$ cat src/rtl/hall_call_encoder_pkg.sv
// hall_call_encoder_pkg: floor index type and widths shared with
// the scheduler, call FIFO and car FSM.
package hall_call_encoder_pkg;

  localparam int FLOOR_W  = 4;
  localparam int DB_CNT_W = 8;

  typedef logic [FLOOR_W-1:0] floor_t;

  // Next floor index, wrapping from n-1 back to 0.
  function automatic floor_t wrap_inc(
    input floor_t f,
    input int     n
  );
    if (int'(f) >= n - 1) begin
      return '0;
    end
    return f + floor_t'(1);
  endfunction

endpackage

$ cat src/rtl/hall_call_encoder_call_debouncer.sv
// call_debouncer: one hall button -> 2-flop sync, debounce, rise pulse.
// Ports: clk, rst (async active-low), btn (raw), rise (1-cycle pulse).
module call_debouncer
  import hall_call_encoder_pkg::*;
#(
  parameter int DB_CYCLES = 4
) (
  input  logic clk,
  input  logic rst,
  input  logic btn,
  output logic rise
);

  localparam logic [DB_CNT_W-1:0] DB_LAST =
    DB_CNT_W'(DB_CYCLES - 1);

  logic                sync1;
  logic                sync2;
  logic                level;
  logic [DB_CNT_W-1:0] cnt;

  // The rise pulse is registered alongside the level change so the
  // parent sees it exactly one cycle after the level goes high.
  always_ff @(posedge clk or negedge rst) begin
    if (!rst) begin
      sync1 <= 1'b0;
      sync2 <= 1'b0;
      level <= 1'b0;
      cnt   <= '0;
      rise  <= 1'b0;
    end else begin
      sync1 <= btn;
      sync2 <= sync1;
      rise  <= 1'b0;
      if (sync2 == level) begin
        cnt <= '0;
      end else if (cnt == DB_LAST) begin
        level <= sync2;
        cnt   <= '0;
        rise  <= sync2;
      end else begin
        cnt <= cnt + DB_CNT_W'(1);
      end
    end
  end

endmodule

$ cat src/rtl/hall_call_encoder.sv
// hall_call_encoder: debounced hall calls -> pending lamps + req pulses.
// Ports: clk, rst, btn, floor_l1/2 in; req_valid, req_new, pending out.
module hall_call_encoder
  import hall_call_encoder_pkg::*;
#(
  parameter int NUM_FLOORS = 16,
  parameter int DB_CYCLES  = 4
) (
  input  logic                  clk,
  input  logic                  rst,
  input  logic [NUM_FLOORS-1:0] btn,
  input  floor_t                floor_l1,
  input  floor_t                floor_l2,
  output logic                  req_valid,
  output floor_t                req_new,
  output logic [NUM_FLOORS-1:0] pending
);

  localparam int IDX_W = FLOOR_W + 1;

  logic [NUM_FLOORS-1:0] rise;
  logic [NUM_FLOORS-1:0] issued;
  logic [NUM_FLOORS-1:0] at_car;
  logic [NUM_FLOORS-1:0] cand;
  logic [NUM_FLOORS-1:0] grant;
  logic [IDX_W-1:0]      slot;
  floor_t                ptr;
  floor_t                pick;
  logic                  found;

  for (genvar f = 0; f < NUM_FLOORS; f++) begin : g_db
    call_debouncer #(
      .DB_CYCLES(DB_CYCLES)
    ) u_db (
      .clk (clk),
      .rst (rst),
      .btn (btn[f]),
      .rise(rise[f])
    );
  end

  // Car positions >= NUM_FLOORS match no index and clear nothing.
  always_comb begin
    at_car = '0;
    for (int f = 0; f < NUM_FLOORS; f++) begin
      at_car[f] = (floor_l1 == floor_t'(f)) ||
                  (floor_l2 == floor_t'(f));
    end
  end

  assign cand = pending & ~issued & ~at_car;

  // Round-robin search from ptr, wrapping at NUM_FLOORS-1.
  always_comb begin
    found = 1'b0;
    pick  = ptr;
    slot  = '0;
    for (int i = 0; i < NUM_FLOORS; i++) begin
      slot = {1'b0, ptr} + IDX_W'(i);
      if (slot >= IDX_W'(NUM_FLOORS)) begin
        slot = slot - IDX_W'(NUM_FLOORS);
      end
      if (!found && cand[slot[FLOOR_W-1:0]]) begin
        found = 1'b1;
        pick  = slot[FLOOR_W-1:0];
      end
    end
  end

  always_comb begin
    grant = '0;
    if (found) begin
      grant[pick] = 1'b1;
    end
  end

  // Clear wins over set: a press at an occupied floor never latches.
  always_ff @(posedge clk or negedge rst) begin
    if (!rst) begin
      req_valid <= 1'b0;
      req_new   <= '0;
      pending   <= '0;
      issued    <= '0;
      ptr       <= '0;
    end else begin
      req_valid <= found;
      if (found) begin
        req_new <= pick;
        ptr     <= wrap_inc(pick, NUM_FLOORS);
      end
      pending <= (pending | rise) & ~at_car;
      issued  <= (issued | grant) & ~at_car;
    end
  end

endmodule

$ cat config.mk
export PLATFORM = asap7
export DESIGN_NAME = hall_call_encoder
export DESIGN_NICKNAME = d
export VERILOG_FILES = /design/src/rtl/hall_call_encoder_pkg.sv /design/src/rtl/hall_call_encoder_call_debouncer.sv /design/src/rtl/hall_call_encoder.sv
export SDC_FILE = /design/constraint.sdc
export NUM_CORES = 1
export LEC_CHECK = 0
export ABC_AREA = 1
export BUFFER_PORTS_ARGS = -buffer_cell BUFx2_ASAP7_75t_R
export CAP_MARGIN = 20
export CORE_MARGIN = 0.75
export CORE_UTILIZATION = 32
export CORNER = BC
export CTS_CLUSTER_DIAMETER = 50
export DETAILED_ROUTE_END_ITERATION = 6
export PLACE_DENSITY_LB_ADDON = 0.2
export SYNTH_ARGS = -nofsm -noshare
export SYNTH_HDL_FRONTEND = slang
export SYNTH_SLANG_ARGS = --single-unit
export TNS_END_PERCENT = 30
$ cat constraint.sdc
# times in ps, capacitances in fF
create_clock -name clk -period 880 [get_ports clk]
set_input_delay 44 -clock clk [delete_from_list [all_inputs] [get_ports clk]]
set_output_delay 44 -clock clk [all_outputs]
set_load 3 [all_outputs]
# ---- Word level (Yosys, flattened, before mapping)
# Index checks and enable logic that the tools add are counted.
dict set report totals {
  register_bits 233
  rom_bits 0
  latch_bits 0
  ram_bits 0
  mem_count 0
  in_bits 26
}
dict set report classes {
  eq_ne 62
  shift 0
  n_reduce_logical 65
  n_mul 0
  n_div 0
  bitwise_logic 24
  addsub 48
  mux 151
  order_cmp 35
}
# operator n
set ops {}
lappend ops {{2-to-1 mux 8 bit} 32}
lappend ops {{2-to-1 mux 4 bit} 34}
lappend ops {{adder 8 x 1 -> 8 bit, second input constant} 16}
lappend ops {{== test 8 x 2 -> 1 bit, second input constant} 16}
lappend ops {{< comparator 4 x 5 -> 1 bit, second input constant} 17}
lappend ops {{greater-or-equal comparator 5 bit, second input constant} 15}
lappend ops {{2-to-1 mux 1 bit} 67}
lappend ops {{bitwise AND 16 bit} 4}
lappend ops {{binary-select mux 1 bit (select 4 bit)} 16}
lappend ops {{== test 4 bit, second input constant} 16}
lappend ops {{subtractor 4 x 1 -> 4 bit, second input constant} 16}
lappend ops {{adder 4 x 4 -> 5 bit, second input constant} 8}
lappend ops {{== test 4 x 3 -> 1 bit, second input constant} 8}
lappend ops {{NOT 16 bit} 2}
lappend ops {{OR 16 bit} 2}
lappend ops {{AND reduction 2 bit} 16}
lappend ops {{adder 4 x 3 -> 5 bit, second input constant} 4}
lappend ops {{== test 1 bit} 16}
lappend ops {{== test 4 x 2 -> 1 bit, second input constant} 4}
lappend ops {{logical AND 1 bit} 16}
lappend ops {{logical OR 1 bit} 16}
lappend ops {{2-to-1 mux 16 bit} 1}
lappend ops {{NOT 1 bit} 16}
lappend ops {{zero test 1 bit} 15}
lappend ops {{9 further kinds} 12}

# ---- Depth between registers and ports, before layout
# Gate-level depths: netlist (run 1).
dict set report logic_depth {
  word_depth 59
  ltp_mapped 28
  depth_no_buf 27
}

# ---- Hierarchy
# Synthesis (run 1) repeated with hierarchy kept, for this count alone.
dict set report unflattened {
  hier_cells 1680
  area_unflattened_um2 230.554
}
# module n_inst seq_area_each_um2 area_per_inst_um2 cells_each
set by_module_without_submodules {}
lappend by_module_without_submodules {call_debouncer 16 4.549 9.112 59}
lappend by_module_without_submodules {hall_call_encoder 1 15.542 84.754 736}

# ---- Worst setup path after synthesis (run 1)
# Ideal clock, no wire load.
dict set report synth_path {
  path_kind {in2reg}
  from {in floor_l1[2]}
  to {reg issued[0]}
  t_required_ps 864.7
  path_buffers 1
  setup_time_ps 15.3
  stages 24
  setup_slack_ps 398.7
  arrival_ps 466.0
  path_cell_list {BUFx4f INVx2 NOR2x1 NAND2x1 NAND2x1 OAI21x1 AOI21x1 OA21x2 NOR2x1 NOR2x1 NOR2x2 NOR3x2 NAND3x2 NOR3x2 NAND3x2 NOR2x2 NAND3x2 NOR3x2 AO21x1 OAI21x1 INVx4 AOI21x1 NAND2x1 AOI21x1}
}
dict set report synth_via {
  elab_chain_cells 59
  word_cells_on_any_way 136
  classes_between {2 x order compare; 15 x eq/ne; 67 x mux; 4 x bitwise; 48 x reduce/logical}
}
# element line
set synth_lines {}
lappend synth_lines {{from (decl)} hall_call_encoder.sv:12} ;# input floor_t floor_l1,
lappend synth_lines {{== test 4 x 1 -> 1 bit (tied with other cells)} hall_call_encoder.sv:46} ;# at_car[f] = (floor_l1 == floor_t'(f)) ||
lappend synth_lines {{logical OR 1 bit} hall_call_encoder.sv:46}
lappend synth_lines {{NOT 16 bit *} {hall_call_encoder.sv:51, hall_call_encoder.sv:92}}
lappend synth_lines {{bitwise AND 16 bit} hall_call_encoder.sv:51} ;# assign cand = pending & ~issued & ~at_car;
lappend synth_lines {{binary-select mux 1 bit (select 4 bit)} hall_call_encoder.sv:63} ;# if (!found && cand[slot[FLOOR_W-1:0]]) begin
lappend synth_lines {{2-to-1 mux 1 bit (implied by the code)} hall_call_encoder.sv:63}
lappend synth_lines {{2-to-1 mux 1 bit} hall_call_encoder.sv:63}
lappend synth_lines {{zero test 1 bit} hall_call_encoder.sv:63}
lappend synth_lines {{[... 43 more ...]} --}
lappend synth_lines {{2-to-1 mux 4 bit} hall_call_encoder.sv:63}
lappend synth_lines {{< comparator 4 x 5 -> 1 bit (implied by the code) / greater-or-equal comparator 4 x 1 -> 1 bit (equally long branches)} hall_call_encoder.sv:73} ;# grant[pick] = 1'b1;
lappend synth_lines {{logical AND 1 bit (implied by the code)} hall_call_encoder.sv:73}
lappend synth_lines {{2-to-1 mux 1 bit (implied by the code)} hall_call_encoder.sv:73}
lappend synth_lines {{demux 1 bit (select 4 bit)} hall_call_encoder.sv:73}
lappend synth_lines {{2-to-1 mux 16 bit} hall_call_encoder.sv:72} ;# if (found) begin
lappend synth_lines {{OR 16 bit} hall_call_encoder.sv:92} ;# issued <= (issued | grant) & ~at_car;
lappend synth_lines {{bitwise AND 16 bit *} hall_call_encoder.sv:92}
lappend synth_lines {{to (signal assigned)} hall_call_encoder.sv:92}
lappend synth_lines {{to (decl)} hall_call_encoder.sv:22} ;# logic [NUM_FLOORS-1:0] issued;
# Every way passes the cells marked *; elsewhere a longest branch is shown, timed or not. The select of a mux whose other input is x is not followed.
# A chain may end at the register's enable or synchronous reset.

# ---- Worst setup path after layout (run 1)
dict set report layout_path {
  from {reg ptr[0]}
  to {reg issued[2]}
}
dict set report layout_via {
  elab_chain_cells 57
  word_cells_on_any_way 165
  classes_between {31 x add/sub; 18 x order compare; 83 x mux; 2 x bitwise; 31 x reduce/logical}
}
# element line
set layout_lines {}
lappend layout_lines {{from (decl)} hall_call_encoder.sv:27} ;# floor_t ptr;
lappend layout_lines {{from (signal assigned)} hall_call_encoder.sv:89} ;# ptr <= wrap_inc(pick, NUM_FLOORS);
lappend layout_lines {{branches (longest 54 deep; another with adder 4 x 1 -> 5 bit)} --}
lappend layout_lines {{2-to-1 mux 16 bit *} hall_call_encoder.sv:72}
lappend layout_lines {{OR 16 bit *} hall_call_encoder.sv:92}
lappend layout_lines {{bitwise AND 16 bit *} hall_call_encoder.sv:92}
# Mark *: on every way between the ends. The select of a mux whose other input is x is not followed.

==> impl_metrics.env, run 1 <==
export IMPL_synth_largest_area_cell="DFFASRHQNx1"
export IMPL_cp_num_cells=23
export IMPL_instances_no_fill=2196
export IMPL_critPathLaunch="ptr[0]"
export IMPL_grt_overflow=0
export IMPL_crit_required_ps=929
export IMPL_first_pass_iters=4
export IMPL_worst_path_max_delay_cell="INVx3"
export IMPL_synthCells=1627
export IMPL_drtIter0Drc=217
export IMPL_drv_cap=0
export IMPL_r2r_start="ptr[0]"
export IMPL_placed_cells=2123
export IMPL_root_buffer="BUFx8"
export IMPL_ys_types=35
export IMPL_setup_violations_final=0
export IMPL_multi_input_area_um2=106
export IMPL_synth_comb_area_leader="simple AND/OR/NAND/NOR gates"
export IMPL_path_buf_inv=5
export IMPL_drv_slew=54
export IMPL_num_rows=94
export IMPL_synth_seq_cells=233
export IMPL_p_switching_mw=1.33
export IMPL_cts_buffers=14
export IMPL_clock_sinks=233
export IMPL_initial_core_util_pct=32.5
export IMPL_max_stage_delay_ps=51
export IMPL_critPathArrivalTime_ps=695
export IMPL_ctsLongestPathBuffers=3
export IMPL_grt_pass1_vias=13100
export IMPL_vias=14100
export IMPL_avgSynthCellArea_um2=0.130
export IMPL_grt_max_degree=114
export IMPL_ys_seq_area_share_pct=41.8
export IMPL_die_y_um=27.2
export IMPL_synthTopCellsByArea="DFFASRHQNx1, AOI21x1, AND3x1"
export IMPL_core_area_um2=651
export IMPL_drive_gt1_share_pct=14.5
export IMPL_hold_violations=0
export IMPL_cpMostUsedCell="NAND3x2"
export IMPL_clock_power_share_pct=12.2
export IMPL_synth_xor_area_share_pct=1.90
export IMPL_min_period_ps=647
export IMPL_worstPathCellList="BUFx3, INVx3, NAND2x2, AND2x2, INVx5, OAI21x1, AND3x1, AO21x1, NOR2x1, NOR2x1, INVx1, NAND3x2, NOR3x2, NAND3x2, NOR2x2, NAND3x2, NOR3x2, AO21x1, OAI21x1, INVx4, AOI21x1, NAND2x1, AOI21x1"
export IMPL_fin_setup_tns_ps=0
export IMPL_crit_family="simple AND/OR/NAND/NOR gates"
export IMPL_avgRoutedWirePerCell_um=1.87
export IMPL_die_area_um2=740
export IMPL_hpwl_um=3210
export IMPL_grt_pass1_wl_um=6550
export IMPL_critPathMaxFanout=37
export IMPL_r2r_cells=23
export IMPL_p_total_mw=2.51
export IMPL_relSlewSlack_pct=-13.6
export IMPL_power_leakage_nw=113
export IMPL_rsz0062_at_grt="false"
export IMPL_io_pins=47
export IMPL_swShare_pct=53.1
export IMPL_nets=1979
export IMPL_synth_compound_area_share_pct=20.2
export IMPL_combinationalPowerShare_pct=68.1
export IMPL_seqPwrFrac_pct=19.7
export IMPL_num_fill_cells=3323
export IMPL_fin_crit_sh_pct=73.5
export IMPL_ys_warn_count=1
export IMPL_gpl_final_weighted_congestion=0.548
export IMPL_area_delta_synth_final_pct=13.2
export IMPL_end_kind="flop"
export IMPL_utilization_pct=36.8
export IMPL_cts_resized=0
export IMPL_tritoncts="done"
export IMPL_synth_top_area_share_pct=41.8
export IMPL_synthAdderAreaFrac_pct=0
export IMPL_placement_io_buffers=46
export IMPL_final_antenna_net_count=0
export IMPL_critPathLaunchType="flop"
export IMPL_p_per_area_mw_per_mm2=10500
export IMPL_dieWidth_um=27.2
export IMPL_hp_class="input port to asynchronous set/reset pin"
export IMPL_worst_setup_path_type="flop to flop"
export IMPL_path_clk_slew_ps=18
export IMPL_fin_worst_skew_ps=7.91
export IMPL_wirelength_um=4110
export IMPL_failed_checks="max-slew violations"
export IMPL_synth_cell_area_um2=211
export IMPL_status="finished with violations"
export IMPL_clock_latency_ps=66
export IMPL_worst_pin_slew_ps=364
export IMPL_vdd_drop_max_v=0.00386
export IMPL_clock_fmax_ghz=1.55
export IMPL_drc=0
export IMPL_yosys_area_share_simple_pct=27.9
export IMPL_power_internal_mw=1.18
export IMPL_vias_per_cell=6.43
export IMPL_regArea_um2=88.3
export IMPL_grt_util_all_layers_pct=6.73
export IMPL_n_antenna_cell=0
export IMPL_cts_htree_levels=1
-- through the flow --
stage | cell area (um^2) | setup WS [ps] | hold slack (ps)
finish | 239 | 233 | 6.17
floorplan | 222 | 399 | 27.1
CTS | 239 | 240 | 5.32
detailed placement | 230 | 243 | 31.1
global placement | 230 | 251 | 31.1
global route | 239 | 209 | 6.79
-- synth_stat cells, drive strengths merged --
| library cell | count |
|---|---|
| INV | 334 |
| AND4 | 17 |
| OR3 | 2 |
| AND5 | 16 |
| AND3 | 171 |
| OAI21 | 116 |
| TIEHI | 1 |
| AOI22 | 6 |
| OR2 | 1 |
| OAI22 | 7 |
| NAND2 | 162 |
| NOR3 | 11 |
| XOR2 | 24 |
| AND2 | 72 |
| NAND3 | 16 |
| BUF | 23 |
| OR4 | 3 |
| NOR2 | 148 |
| AOI21 | 141 |
| DFFASRHQN | 233 |
| AO21 | 103 |
| OA21 | 19 |
| XNOR2 | 1 |
-- power by group through the flow --
stage               Combinational [mW]  Clock, mW  Sequential [mW]
floorplan                         1.53          0            0.484
global placement                  1.70          0            0.502
detailed placement                1.71          0            0.503
CTS                               1.71      0.313            0.497
global route                      1.79      0.324            0.501
finish                            1.71      0.305            0.495
-- registers in the layout, summed over array words and instances (netlist names) --
signal and cells:
req_new 4, g_db.u_db.cnt 128, g_db.u_db.sync2 16, ptr 4
g_db.u_db.level 16, req_valid 1, pending 16, g_db.u_db.rise 16
issued 16, g_db.u_db.sync1 16
-- cell families after synthesis --
kind of cell | Yosys count
buf+inv | 357
other cells | 1
simple gates | 619
compound gates | 392
flops | 233
xor+xnor | 25
-- path summary, 6_finish.rpt --
kind                                        end  slack, ps
min in group clk             g_db[8].u_db.sync1         11
hold / removal             g_db[13].u_db.cnt[6]          6
setup / recovery                      issued[2]        233
max in group asynchronous  g_db[11].u_db.cnt[5]        696
setup reg to reg                      issued[2]        233
hold reg to reg              g_db[8].u_db.sync2         27
-- tightest hold or removal path, delay by kind of cell --
family	cells	cell delay, ps
buffers and inverters	3	53
-- cell type report --
cell class | count | area share [%]
multi-input combinational | 1036 | 44.2
sequential | 233 | 36.9
inverter | 334 | 6.26
tie | 233 | 4.26
timing repair buffer | 101 | 3.15
tap | 236 | 2.88
clock buffer | 18 | 2.03
clock inverter | 5 | 0.305
-- what timing repair did --
| action | CTS | global route |
|---|---|---|
| setup buffers | 0 | 0 |
| hold buffers | 49 | 1 |
| endpoints found under the setup margin | 0 | 0 |
| hold endpoints to repair | 31 | 2 |
-- cell usage in the layout (no fill, tap or decap), drive strengths merged --
| cell | synthesis | routed |
|---|---|---|
| INV | 334 | 338 |
| DFFASRHQN | 233 | 233 |
| TIEHI | 1 | 233 |
| AND3 | 171 | 171 |
| NAND2 | 162 | 162 |
| NOR2 | 148 | 148 |
| AOI21 | 141 | 141 |
| BUF | 23 | 119 |
| OAI21 | 116 | 116 |
| AO21 | 103 | 103 |
| AND2 | 72 | 72 |
| XOR2 | 24 | 24 |
| OA21 | 19 | 19 |
| AND4 | 17 | 17 |
| AND5 | 16 | 16 |
| NAND3 | 16 | 16 |
| NOR3 | 11 | 11 |
| OAI22 | 7 | 7 |
| AOI22 | 6 | 6 |
| OR4 | 3 | 3 |
| OR3 | 2 | 2 |
| XNOR2 | 1 | 1 |
| OR2 | 1 | 1 |
| CKINVDC | 0 | 1 |
-- per-layer routing --
metal,GRT usage (%),wire (um),up-vias
M1,-,-,5633
M2,16.3,1730,8075
M3,14.4,2110,359
M4,1.13,210,45
M5,0.829,48,0
M6,0,0,0
M7,0,0,-
Note: power is estimated with default switching activity, not from simulation.
==> run 2: changes to the inputs <==
- clock period: 880 -> 640 ps (I/O delays scaled with it)
==> run 2 against run 1 <==
Maximum frequency is 12% higher; power is 38% higher; hold slack worse by 0.74 ps; the flow now finishes without violations; setup slack worse by 170 ps; final cell count is 0.91% higher; critical path depth is 3 lower; clock skew is 2.2 ps lower.
==> impl_metrics.env, run 2 (synthesis gave the netlist of run 1 again) <==
export IMPL_drtIter0Drc=252
export IMPL_root_buffer="BUFx8"
export IMPL_power_leakage_nw=114
export IMPL_clock_sinks=233
export IMPL_critPathMaxFanout=15
export IMPL_min_period_ps=579
export IMPL_placement_io_buffers=46
export IMPL_regToRegSetupSlack_ps=61
export IMPL_area_delta_synth_final_pct=13.9
export IMPL_cts_htree_levels=1
export IMPL_grt_util_all_layers_pct=6.86
export IMPL_fin_setup_tns_ps=0
export IMPL_holdWs_ps=5.43
export IMPL_hpwl_um=3220
export IMPL_avgRoutedWirePerCell_um=1.87
export IMPL_drv_slew=0
export IMPL_tritoncts="done"
export IMPL_status="completed"
export IMPL_die_y_um=27.2
export IMPL_wl_m3_um=2100
export IMPL_vias=14300
export IMPL_critPathLaunchType="flop"
export IMPL_final_antenna_net_count=0
export IMPL_hp_class="input port to asynchronous set/reset pin"
export IMPL_ctsLongestPathBuffers=3
export IMPL_nets=1998
export IMPL_end_kind="flop"
export IMPL_fin_crit_sh_pct=90.5
export IMPL_relSlewSlack_pct=7.95
export IMPL_gpl_final_weighted_congestion=0.563
export IMPL_drt_m2_wl_um=1750
export IMPL_dieWidth_um=27.2
export IMPL_cts_resized=0
export IMPL_route_m4_wl_um=229
export IMPL_p_per_area_mw_per_mm2=14400
export IMPL_path_clk_slew_ps=15
export IMPL_hold_violations=0
export IMPL_first_pass_iters=3
export IMPL_worst_setup_path_type="flop to flop"
export IMPL_drc=0
export IMPL_critPathArrivalTime_ps=628
export IMPL_vdd_drop_max_v=0.00582
export IMPL_p_total_mw=3.46
export IMPL_crit_required_ps=689
export IMPL_clock_latency_ps=65
export IMPL_grt_pass1_vias=13200
export IMPL_grt_max_degree=93
export IMPL_n_antenna_cell=0
export IMPL_drive_gt1_share_pct=15.4
export IMPL_num_rows=94
export IMPL_worst_pin_slew_ps=295
export IMPL_wirelength_um=4140
export IMPL_largest_reg_flops=128
export IMPL_vias_per_cell=6.43
export IMPL_drv_cap=0
export IMPL_fin_worst_skew_ps=5.73
export IMPL_grt_overflow=0
export IMPL_grt_pass1_wl_um=6670
export IMPL_initial_core_util_pct=32.5
export IMPL_cts_setup_buffers=0
export IMPL_core_area_um2=651
export IMPL_setup_violations_final=0
export IMPL_clock_fmax_ghz=1.73
export IMPL_io_pins=47
export IMPL_rsz0062_at_grt="false"
export IMPL_final_cell_mix="INVx1, DFFASRHQNx1, TIEHIx1"
export IMPL_final_common_cell="INVx1"
export IMPL_die_area_um2=740
export IMPL_regMostFlops="g_db.u_db.cnt"
export IMPL_cts_buffers=14
==> run 2: cell count changes in the layout (fill, tap and decap cells not counted), sizes merged <==
cell,delta
CKINVDC,-1
INV,-1
BUF,+22
==> run 2: metrics by stage <==
step	setup WS (ps)	utilization, %	cells	cell area [um^2]
after global placement	77.3	35.4	2125	230
after CTS	63.5	37.0	2213	241
after floorplan	160	-	1859	222
final	60.8	37.0	2216	241
after global routing	35.2	37.0	2216	241
after detailed placement	69.2	35.4	2125	230
==> run 2: worst paths after layout <==
kind	startpoint	to	cells past startpoint
worst min register to register	g_db[5].u_db.sync1	g_db[5].u_db.sync2	1
worst min-delay path	rst	g_db[13].u_db.cnt[5]	3
worst max-delay path	ptr[2]	issued[0]	20
min in group clk	btn[12]	g_db[12].u_db.sync1	5
max in group asynchronous	rst	pending[1]	4
worst max register to register	ptr[2]	issued[0]	20
==> run 2: worst max-delay path, stage by stage (launching register included) <==
cell,delay [ps]
DFFASRHQNx1,86
INVx2,42
NOR2x1,22
NOR2x1,30
INVx1,33
OAI21x1,16
AOI21x1,12
NOR2x2,21
NOR3x2,24
NAND3x2,19
NOR3x2,22
NAND3x2,25
NOR2x2,21
NAND3x2,24
NOR3x2,21
AO21x1,21
OAI21x1,39
INVx4,18
AOI21x1,24
NAND2x1,11
AOI21x1,10
==> run 2: power by group <==
| group | internal [mW] | leakage (nW) | total (mW) | switching [mW] |
|---|---|---|---|---|
| combinational | 0.830 | 83.9 | 2.35 | 1.52 |
| clock | 0.233 | 5.40 | 0.427 | 0.194 |
| sequential | 0.571 | 24.9 | 0.686 | 0.116 |
==> run 2: final cells by class <==
type,instances,area (um^2)
clock buffer,21,5.34
clock inverter,3,0.248
fill,3336,410
inverter,334,15.0
multi-input combinational,1036,106
sequential,233,88.3
tap,236,6.88
tie,233,10.2
timing repair buffer,120,9.01
==> run 2: timing repair <==
action / CTS / global route
hold endpoints to repair: 44 / 3
endpoints found under the setup margin: 0 / 0
hold buffers: 64 / 3
==> run 2: per-layer routing <==
layer,vias up,global-route usage (%),part of all wire (%)
M3,384,14.4,51
M7,-,0,0
M1,5672,-,-
M5,0,0.916,1.5
M2,8134,16.6,42
M4,64,1.32,5.5
M6,0,0,0
==> run 3: changes to the inputs <==
- SYNTH_HIERARCHICAL: default -> 1
- SYNTH_MINIMUM_KEEP_SIZE: default -> 0
==> run 3 against run 2 <==
Core utilization fell by 0.75 points; design area rose by 7.7%; synthesized cell count up 3.3%; sequential power rose by 2%; flip-flop and latch count unchanged; register-to-register slack better by 24 ps; clock power fell by 2%; die area grew 8.5%; non-clock buffer count increased by 1; final cell count up 2.2%; maximum frequency grew 4.3%.
==> impl_metrics.env, run 3 <==
export IMPL_status="completed"
export IMPL_hold_violations=0
export IMPL_final_cell_mix="DFFASRHQNx1, TIEHIx1, NAND2x1"
export IMPL_rr_endpoint="issued[2]"
export IMPL_vias_per_cell=6.33
export IMPL_grt_max_degree=100
export IMPL_area_delta_synth_final_pct=12.5
export IMPL_synthCells=1680
export IMPL_path_clk_slew_ps=15
export IMPL_drc=0
export IMPL_largest_reg_flops=128
export IMPL_min_period_ps=555
export IMPL_fin_crit_sh_pct=86.7
export IMPL_clock_sinks=233
export IMPL_rsz0062_at_grt="false"
export IMPL_power_leakage_nw=124
export IMPL_wirelength_um=4360
export IMPL_critPathMaxFanout=13
export IMPL_first_pass_iters=4
export IMPL_synth_largest_area_cell="DFFASRHQNx1"
export IMPL_end_kind="flop"
export IMPL_utilization_pct=36.2
export IMPL_synthTopCellsByArea="DFFASRHQNx1, NAND2x1, AOI21x1"
export IMPL_cts_setup_buffers=0
export IMPL_placed_cells=2171
export IMPL_core_area_um2=716
export IMPL_grt_overflow=0
export IMPL_io_pins=47
export IMPL_worst_setup_path_type="flop to flop"
export IMPL_crit_required_ps=696
export IMPL_place_area_um2=249
export IMPL_r2r_cells=20
export IMPL_synth_most_common_cell="DFFASRHQNx1"
export IMPL_instances_no_fill=2264
export IMPL_avgRoutedWirePerCell_um=1.92
export IMPL_p_per_area_mw_per_mm2=13900
export IMPL_worst_path_max_delay_cell="INVx1"
export IMPL_critPathArrivalTime_ps=611
export IMPL_initial_core_util_pct=32.2
export IMPL_ys_warn_count=48
export IMPL_cpMostUsedCell="NOR2x1"
export IMPL_hp_class="input port to asynchronous set/reset pin"
export IMPL_setup_violations_final=0
export IMPL_cts_buffers=15
export IMPL_num_rows=99
export IMPL_max_stage_delay_ps=65
export IMPL_drive_gt1_share_pct=23.5
export IMPL_vdd_drop_max_v=0.00589
export IMPL_n_antenna_cell=0
export IMPL_die_area_um2=803
export IMPL_async_reset_ff_share_pct=100
export IMPL_die_y_um=28.3
export IMPL_grt_util_all_layers_pct=6.70
export IMPL_synth_cell_area_um2=231
export IMPL_drv_cap=0
export IMPL_holdWs_ps=9.11
export IMPL_clock_latency_ps=65
export IMPL_root_buffer="BUFx8"
export IMPL_regMostFlops="g_db.u_db/cnt"
export IMPL_relSlewSlack_pct=29.2
export IMPL_cts_resized=0
export IMPL_nets=2034
export IMPL_synth_ff_type="DFFASRHQNx1"
export IMPL_regArea_um2=88.3
export IMPL_multi_input_area_um2=126
export IMPL_drtIter0Drc=186
export IMPL_clock_fmax_ghz=1.80
export IMPL_drv_slew=0
export IMPL_ys_seq_area_share_pct=38.3
export IMPL_ctsLongestPathBuffers=3
export IMPL_grt_pass1_vias=13700
export IMPL_avgSynthCellArea_um2=0.137
export IMPL_hold_buffers=68
export IMPL_synth_top_area_share_pct=38.3
export IMPL_r2r_start="ptr[1]"
export IMPL_synth_seq_cells=233
export IMPL_dieWidth_um=28.3
export IMPL_placement_io_buffers=46
export IMPL_regToRegSetupSlack_ps=85
export IMPL_final_antenna_net_count=0
export IMPL_postLayoutCellArea_um2=259
export IMPL_critPathLaunchType="flop"
export IMPL_num_fill_cells=3557
export IMPL_ys_types=38
export IMPL_hpwl_um=3460
export IMPL_yosys_top_cells_count="DFFASRHQNx1, NAND2x1, INVx1"
export IMPL_vias=14300
export IMPL_gpl_final_weighted_congestion=0.567
export IMPL_worst_pin_slew_ps=227
export IMPL_cts_htree_levels=1
export IMPL_grt_pass1_wl_um=7070
export IMPL_tritoncts="done"
export IMPL_fin_setup_tns_ps=0
export IMPL_worstPathCellList="AND2x2, NOR2x1, INVx1, AO21x1, NAND2x1, OR2x2, OA21x2, NOR2x1, NOR2x1, INVx1, NOR3x2, NAND3x2, NOR3x2, NAND3x2, NOR2x1, NOR2x1, INVx2, NOR2x1, NAND2x1, AOI21x1"
export IMPL_fin_worst_skew_ps=7.03
-- run 3: worst max path at each step --
stage	startpoint	end	cells after the start
2_1_floorplan	ptr[2]	ptr[3]	23
3_3_place_gp	ptr[1]	issued[10]	20
3_5_place_dp	ptr[1]	ptr[3]	22
4_1_cts	ptr[1]	ptr[3]	22
5_1_grt	ptr[1]	issued[2]	20
6_report	ptr[1]	issued[2]	20
-- run 3: logic make-up after synthesis --
group / count (synthesis) / synth area share, %
flops: 233 / 38.3
other cells: 17 / 0.323
xor+xnor: 40 / 2.88
buf+inv: 281 / 6.63
simple gates: 692 / 31.6
compound gates: 417 / 20.3
-- run 3: critical path: cells and delay by family (launching register included) --
kind	cells	cell delay, ps
compound gates	3	55
buf+inv	3	98
flops	1	57
simple gates	14	323
-- run 3: power by group --
group	switching, mW	internal, mW	total, mW
combinational	1.60	0.881	2.48
clock	0.208	0.210	0.418
sequential	0.124	0.573	0.697
-- run 3: metal layers --
metal  vias up  track usage (%)  wire length (um)  share of wire [%]
M2        8226             16.0              1790                 41
M1        5690                -                 -                  -
M6           0                0                 0                  0
M4          59            0.968               192                4.4
M3         345             14.3              2260                 52
M7           -                0                 0                  0
M5           0             1.33               115                2.6
-- run 3: final cells by class --
| class | count | area share, % |
|---|---|---|
| Clock inverter | 8 | 0.450 |
| Multi-Input combinational cell | 1149 | 48.7 |
| Inverter | 255 | 4.87 |
| Timing Repair Buffer | 121 | 3.48 |
| Tie cell | 233 | 3.93 |
| Clock buffer | 17 | 1.78 |
| Sequential cell | 233 | 34.1 |
| Tap cell | 248 | 2.79 |
-- run 3: stage by stage --
stage                     setup slack (ps)  total power [mW]
final                                 84.9              3.59
after global routing                  65.9              3.74
after CTS                             89.2              3.62
after detailed placement              96.0              3.18
after global placement                 103              3.17
after floorplan                        198              2.88
